===== src/rtl/ripple_add_seq.sv =====
// Word-serial wide adder: one DATA_WIDTH-bit ripple-carry adder reused CHUNKS times, LSB chunk first.
// Optional macro RIPPLE_ADD_SEQ_SUB_EN adds in_sub for A-B (two's complement) operation.

module full_adder (
   input  logic a,
   input  logic b,
   input  logic ci,
   output logic s,
   output logic co
);
   assign s  = a ^ b ^ ci;
   assign co = (a & b) | (ci & (a ^ b));
endmodule

module ripple_add_seq #(
   parameter  int DATA_WIDTH = 4,
   parameter  int CHUNKS     = 4,
   localparam int W          = DATA_WIDTH * CHUNKS,
   localparam int IDX_W      = $clog2(CHUNKS)
) (
   input  logic         clk,
   input  logic         rst_n,
   input  logic [W-1:0] in_a,
   input  logic [W-1:0] in_b,
   input  logic         in_ci,
`ifdef RIPPLE_ADD_SEQ_SUB_EN
   input  logic         in_sub,
`endif
   input  logic         in_vld,
   output logic         in_rd,
   output logic [W-1:0] out_s,
   output logic         out_co,
   output logic         out_vld,
   input  logic         out_rd,
   output logic         busy
);

   typedef enum logic [1:0] {IDLE, RUN, DONE} state_t;

   typedef struct packed {
      logic [CHUNKS-1:0][DATA_WIDTH-1:0] a;
      logic [CHUNKS-1:0][DATA_WIDTH-1:0] b;
      logic                              sub;
   } req_t;

   state_t                            state, state_nxt;
   req_t                              req_q;
   logic [IDX_W-1:0]                  idx;
   logic                              carry;
   logic [CHUNKS-1:0][DATA_WIDTH-1:0] sum_q;
   logic                              co_q;
   logic                              last;
   logic                              sub_in;

`ifdef RIPPLE_ADD_SEQ_SUB_EN
   assign sub_in = in_sub;
`else
   assign sub_in = 1'b0;
`endif

   assign last = (idx == IDX_W'(CHUNKS - 1));

   // Shared adder: subtraction feeds the inverted B chunk, chunk-0 carry forced to 1 at accept
   logic [DATA_WIDTH-1:0] add_a, add_b, add_s;
   logic [DATA_WIDTH:0]   add_c;

   assign add_a    = req_q.a[idx];
   assign add_b    = req_q.b[idx] ^ {DATA_WIDTH{req_q.sub}};
   assign add_c[0] = carry;

   for (genvar i = 0; i < DATA_WIDTH; i++) begin : g_fa
      full_adder u_fa (
         .a  (add_a[i]),
         .b  (add_b[i]),
         .ci (add_c[i]),
         .s  (add_s[i]),
         .co (add_c[i+1])
      );
   end

   // State register
   always_ff @(posedge clk or negedge rst_n) begin
      if (!rst_n) state <= IDLE;
      else        state <= state_nxt;
   end

   // Next-state logic
   always_comb begin
      state_nxt = state;
      case (state)
         IDLE:    if (in_vld)  state_nxt = RUN;
         RUN:     if (last)    state_nxt = DONE;
         DONE:    if (out_rd)  state_nxt = IDLE;
         default:              state_nxt = IDLE;
      endcase
   end

   // Outputs decoded from state
   always_comb begin
      in_rd   = (state == IDLE);
      out_vld = (state == DONE);
      busy    = (state != IDLE);
   end

   // Datapath: operand latch, per-chunk result write, inter-chunk carry
   always_ff @(posedge clk or negedge rst_n) begin
      if (!rst_n) begin
         req_q <= '0;
         idx   <= '0;
         carry <= 1'b0;
         sum_q <= '0;
         co_q  <= 1'b0;
      end else begin
         case (state)
            IDLE: if (in_vld) begin
               req_q.a   <= in_a;
               req_q.b   <= in_b;
               req_q.sub <= sub_in;
               carry     <= sub_in ? 1'b1 : in_ci;
               idx       <= '0;
            end
            RUN: begin
               sum_q[idx] <= add_s;
               carry      <= add_c[DATA_WIDTH];
               if (last) begin
                  co_q <= add_c[DATA_WIDTH];
                  idx  <= '0;
               end else begin
                  idx  <= idx + IDX_W'(1);
               end
            end
            default: ;
         endcase
      end
   end

   assign out_s  = sum_q;
   assign out_co = co_q;

endmodule


===== config.mk =====
export PLATFORM = ihp-sg13g2
export DESIGN_NAME = ripple_add_seq
export DESIGN_NICKNAME = d
export VERILOG_FILES = /design/src/rtl/ripple_add_seq.sv
export SDC_FILE = /design/constraint.sdc
export NUM_CORES = 1
export LEC_CHECK = 0
export BUFFER_PORTS_ARGS = -buffer_cell sg13g2_buf_2
export CAP_MARGIN = 10
export CORE_MARGIN = 35
export CORE_UTILIZATION = 50
export CTS_BUF_LIST = sg13g2_buf_4
export DETAILED_ROUTE_END_ITERATION = 8
export PLACE_DENSITY = 0.83
export SETUP_SLACK_MARGIN = 0.02
export SLEW_MARGIN = 10
export SYNTH_ARGS = -nofsm -noshare
export SYNTH_HDL_FRONTEND = slang
export SYNTH_SLANG_ARGS = --single-unit

===== constraint.sdc =====
create_clock -name clk -period 1.45 [get_ports clk]
set_input_delay 0.0725 -clock clk [delete_from_list [all_inputs] [get_ports clk]]
set_output_delay 0.0725 -clock clk [all_outputs]
set_load 0.02 [all_outputs]

==> results.md, run 1 <==
* Status: complete, no violations
* Clock skew at around 0.006 ns
* WP buf/inv at 1
* Distinct cells, synth at 23
* Worst-skew pair later-pin latency at about 0.23 ns
* Yosys warning count at 1
* Largest family of logic cells by synthesized area: multiplexers
* WL per Instance at 29.6 um
* Area delta synth->final at 19.2%
* Clock-pin transition on the worst setup and hold timing paths at about 0.050 ns
* Root Buffer Master: buf_4
* Cell count after synthesis at approximately 190
* Maximum level of the CTS H-tree at 3
* Row cnt at 24
* Mux cell area share after synthesis at 23.7%
* Die Wd at between 150 and 200 um
* Most frequent cells in the layout: buf_2 (59), dfrbpq_1 (52), mux2_1 (42), buf_1 (21), nand2_1 (15)
* Placeable Area at just under 9000 sq um
* WP data required at about 1.6 ns
* Rel. slew slack at about 86%
* DIE HEIGHT at around 170 um
* Post-Syn Nets at around 230
* Initial DRC count at between 40 and 50
* Worst flop-to-flop path endpoint: out_s[15]
* PortBufs at 56
* Setup TNS at 0 ns
* Design Area, Final at between 5000 and 6000 sq um
* Hpwl dp at a little under 7000 um
* Cell Area, Synth at ~4600 sq um
* WL Metal4 at approximately 130 um
* Gr usage total at around 4.1%
* Ports at between 50 and 60
* Overflow after GRT at 0
* Worst-Margin Slew at 0.362 ns
* WHS at 0.0267 ns
* Drt first pass iters at 4
* Hold Fails Final Rpt at 0
* Worst Hold Path Cells at 3
* First-pass GRT wire length at around 12000 um
* DRC viols at 0
* CP startpoint kind: flop
* Metal2 WL at 4140 um
* CP startpoint: idx[0]
* Ratio of cells with drive above 1 in the final layout at a little over a quarter
* GPL Wtd Cong at ~0.52
* Xor and xnor fraction of the mapped netlist area at 2.22%
* Die Area at approximately 27000 sq um
* Dpl cell area at ~5200 sq um
* Worst reg2reg path depth at 7
* Sequential cell area fraction in the yosys report at just under 60%
* Final setup violation count at 0
* Max Clock Freq at 717 MHz
* Crit-path cells: buf_16, mux4_1, xnor2_1, nand2b_1, mux2_1, nand3_1, o21ai_1
* Endpoint, Worst Hold: state[1]
* Initial antenna violation count at 0
* R2R Setup Slk at 0.06 ns
* Top cell type's share of synthesized area at around 58%
* Max-fanout violation count at 0
* Max_cap viols at 0
* Post-route ant nets at 0
* Largest net degree at the start of global routing at 9
* R2r startpoint: idx[0]
* WP data arrival at around 1.5 ns
* Pins over their slew limit at 0
* Worst path top cell family by delay: multiplexers
* Tap Cells at 0
* Placed insts at ~260
* Slowest cell on crit path: mux4_1
* Final nets at about 320
* Vias at about 1700
* Simple-gate share of the synthesized area at under 10%
* WS Path Type: reg -> reg
* Avg Synthesized Cell Area at approximately 24 sq um
* CTS sink cnt at 54
* Worst Setup End Kind: flop
* Min-delay worst type: in -> reg
* Most common cell after layout, fill and taps aside: buf_2
* Synth area leader: dfrbpq_1
* DR WL Metal3 at approximately 4200 um
* Final std cells w/o fill at roughly 290
* Slowest stage delay, CP at approximately 0.25 ns
* Vias per cell at between 5 and 6
* Hold Startpoint: out_rd
* CTS buffer count at 9
* CTS tree: built
* Clock Tree Buf Depth at 2
* Initial Util at a little over half
* Final wirelength at between 8000 and 9000 um
* Final worst path period share at between 90% and 100%
* Post-synthesis compound-gate area fraction at about 4.0%
* Vias in the first global route at approximately 1800
* RSZ-0062 raised after global routing: yes
* Minimum clock period after layout at 1.39 ns
* CP Max Fanout at 8
* Area contributors post-synth: dfrbpq_1 (58%), mux2_1 (17%), mux4_1 (6.7%)
* Antenna diode count at 0
* #FFs+latches synth at 54
## layer usage
layer | track usage, % | vias up | part of all wire (%)
Metal1 | - | 917 | -
Metal2 | 8.90 | 728 | 49
Metal3 | 7.52 | 19 | 49
Metal4 | 0 | 0 | 1.5
Metal5 | 0 | - | 0
## Yosys cell counts (all sizes together)
| library cell | instances |
|---|---|
| a21o | 2 |
| a21oi | 4 |
| a22oi | 3 |
| and2 | 1 |
| buf | 8 |
| dfrbpq | 54 |
| inv | 8 |
| mux2 | 43 |
| mux4 | 8 |
| nand2 | 15 |
| nand2b | 4 |
| nand3 | 5 |
| nand4 | 1 |
| nor2 | 11 |
| nor2b | 2 |
| nor3 | 5 |
| o21ai | 10 |
| or2 | 1 |
| xnor2 | 7 |
## timing repair
item,CTS,global route
resized for setup,0,3
setup endpoints to repair,0,8
hold endpoints to repair,0,7
setup buffers,0,3
hold buffers,0,7
## registers in the layout, indices dropped and copies added (netlist names)
name	count
idx	2
req_q	32
state	2
carry	1
out_co	1
out_s	16
## kinds of logic after synthesis
logic type,after synthesis
xor gates and xnor gates,7
muxes,51
DFF,54
AOI/OAI and AO/OA,19
buffers and inverters,16
and+or+nand+nor,45
## tightest hold or removal path: stages
cell and delay, ns:
buf_2 0.05, nand2b_1 0.06, nand2_1 0.04
## cell type report
cell class,count,area (sq um)
inverter,8,43.5
clock inverter,2,10.9
fill,424,3200
timing repair buffer,90,885
sequential,54,2650
multi-input combinational,122,1740
clock buffer,9,131
## through the flow
step                utilization (%)  setup WS (ns)
finish                         63.0         0.0551
detailed placement             59.5         0.0475
floorplan                         -          0.130
global placement               59.5          0.131
global route                   63.0        -0.0261
CTS                            61.2         0.0335
## worst max path at each step
stage | to | depth (start not counted) | slack, ns
after floorplan | out_s[11] | 8 | 0.13
after detailed placement | out_s[15] | 7 | 0.05
after global routing | out_s[15] | 7 | -0.03
final | out_s[15] | 7 | 0.06
after global placement | out_s[15] | 7 | 0.13
after CTS | out_s[15] | 7 | 0.03
Power of run 1 is not shown: default switching activity piles up to over one toggle a cycle in this logic, so the estimate is an artifact.
==> inputs of run 2 (changes only) <==
- CELL_PAD_IN_SITES_DETAIL_PLACEMENT: default -> 1
- CELL_PAD_IN_SITES_GLOBAL_PLACEMENT: default -> 2
- CORE_MARGIN: 35 -> default
- CORE_UTILIZATION: 50 -> 40
- PLACE_DENSITY: 0.83 -> 0.91
==> run 2 against run 1 <==
Net effect:
- hold slack gained 0.0010 ns
- clock-buffer cell count stayed put
- maximum frequency rose by 2.5%
- non-clock buffer count grew 4
- cell count increased by 1.4%
- register-to-register slack better by 0.03 ns
- flip-flop and latch count unchanged
- worst setup slack better by 0.034 ns
==> results.md, run 2 (synthesis gave the netlist of run 1 again) <==
* Vias at 1698 (was 1664)
* Min-delay worst type: in -> reg (unchanged)
* Die Area at 20200 sq um (was 27500 sq um)
* DRC viols at 0 (unchanged)
* Initial Util at 42.1% (was 52.9%)
* Worst-Margin Slew at 0.275 ns (was 0.362 ns)
* First-pass GRT wire length at 12400 um (about the same)
* Root Buffer Master: buf_4 (unchanged)
* GPL Wtd Cong at 0.499 (was 0.525)
* Largest net degree at the start of global routing at 9 (unchanged)
* Placeable Area at 10900 sq um (was 8670 sq um)
* Worst reg2reg path depth at 7 (unchanged)
* CP Max Fanout at 7 (was 8)
* Drt first pass iters at 4 (unchanged)
* Minimum clock period after layout at 1.36 ns (was 1.39 ns)
* Overflow after GRT at 0 (unchanged)
* Antenna diode count at 0 (unchanged)
* Hold Fails Final Rpt at 0 (unchanged)
* Most common cell after layout, fill and taps aside: buf_2 (unchanged)
* Worst-skew pair later-pin latency at 0.23 ns (about the same)
* WL Metal4 at 88 um (was 129 um)
* Status: complete, no violations (unchanged)
* WP data required at 1.56 ns (was 1.55 ns)
* Max_cap viols at 0 (unchanged)
* Largest Register: req_q (unchanged)
* Hpwl dp at 6480 um (was 6960 um)
* Final nets at 326 (was 322)
* Tap Cells at 0 (unchanged)
* Post-route ant nets at 0 (unchanged)
* Initial DRC count at 110 (was 42)
* Pins over their slew limit at 0 (unchanged)
* Gr usage total at 5.64% (was 4.08%)
* Ports at 57 (unchanged)
* Rel. slew slack at 89.0% (was 85.6%)
* Initial antenna violation count at 0 (unchanged)
* WP data arrival at 1.47 ns (was 1.49 ns)
* DR WL Metal3 at 3810 um (was 4170 um)
* Clock Tree Buf Depth at 2 (unchanged)
* Maximum level of the CTS H-tree at 3 (unchanged)
* RSZ-0062 raised after global routing: yes (unchanged)
* WS Path Type: reg -> reg (unchanged)
* Max Clock Freq at 735 MHz (was 717 MHz)
* Final wirelength at 8230 um (was 8440 um)
* CTS tree: built (unchanged)
* CTS sink cnt at 54 (unchanged)
* Area delta synth->final at 18.7% (was 19.2%)
* Ratio of cells with drive above 1 in the final layout at 27.0% (was 26.3%)
* Max-fanout violation count at 0 (unchanged)
* CP startpoint kind: flop (unchanged)
* Vias per cell at 5.88 (was 5.84)
* Design Area, Final at 5440 sq um (was 5460 sq um)
* Highest routed layer: Metal4 (unchanged)
* Metal2 WL at 4330 um (was 4140 um)
* Clock skew at 0.00312 ns (was 0.00609 ns)
* WL per Instance at 28.5 um (was 29.6 um)
* Die Wd at 142 um (was 166 um)
* Worst Hold Path Cells at 2 (was 3)
* Clock-pin transition on the worst setup and hold timing paths at 0.05 ns (about the same)
* DIE HEIGHT at 142 um (was 166 um)
* Final worst path period share at 93.9% (was 96.2%)
* Worst Setup End Kind: flop (unchanged)
* CTS buffer count at 9 (unchanged)
* Max FFs per register at 32 (unchanged)
* Vias in the first global route at 1849 (was 1794)
* Most frequent cells in the layout: buf_2 (60), dfrbpq_1 (52), mux2_1 (42), buf_1 (29), nand2_1 (15) (was buf_2 (59), dfrbpq_1 (52), mux2_1 (42), buf_1 (21), nand2_1 (15))
* Final setup violation count at 0 (unchanged)
* Dpl cell area at 5140 sq um (was 5160 sq um)
* Row cnt at 27 (was 24)
* PortBufs at 56 (unchanged)
-- run 2: cell types whose count changed in the layout (fill, tap and decap cells not counted), sizes merged --
cell         before  now
dlygate4sd3       7    2
buf              92  101
-- run 2: final cells by class --
type | instances | area [sq um]
clock buffer | 9 | 131
inverter | 8 | 43.5
fill | 693 | 5440
clock inverter | 2 | 10.9
multi-input combinational | 122 | 1760
timing repair buffer | 94 | 849
sequential | 54 | 2650
-- run 2: final timing paths --
path | startpoint | slack, ns | to
max | idx[0] | 0.09 | out_s[7]
min | in_b[11] | 0.03 | req_q[12]
max reg2reg | idx[0] | 0.09 | out_s[7]
min reg2reg | out_s[11] | 0.29 | out_s[11]
max in group asynchronous | rst_n | 0.86 | req_q[23]
min in group asynchronous | rst_n | 0.09 | out_s[1]
-- run 2: metrics by stage --
stage	setup WS, ns	utilization, %	hold slack [ns]	instances	setup TNS (ns)
floorplan	0.130	-	0.170	192	0
global placement	0.0911	47.2	0.265	264	0
detailed placement	0.0381	47.2	0.266	264	0
CTS	0.0121	48.6	0.0163	275	0
global route	-0.00937	50.0	0.0000210	289	-0.0164
finish	0.0887	50.0	0.0277	289	0
-- run 2: repair_timing --
| item | CTS | global route |
|---|---|---|
| setup buffers | 0 | 12 |
| endpoints found under the hold margin | 0 | 2 |
| setup endpoints to repair | 2 | 10 |
| hold buffers | 0 | 2 |
| resized for setup | 1 | 7 |
| cloned | 0 | 0 |
| pin swaps | 1 | 8 |
-- run 2: per-layer routing --
metal / track usage [%] / vias to the layer above
Metal1: - / 923
Metal2: 13.6 / 765
Metal3: 9.43 / 10
Metal4: 0 / 0
Metal5: 0 / -
-- run 2: worst max-delay path, cell delays in order, from the launching register on --
cell,delay (ns)
dfrbpq_2,0.21
buf_8,0.10
mux4_1,0.26
xnor2_1,0.18
nand2b_1,0.13
mux2_1,0.11
nand3_1,0.14
o21ai_1,0.10
Power of run 2 is left out for the same reason.
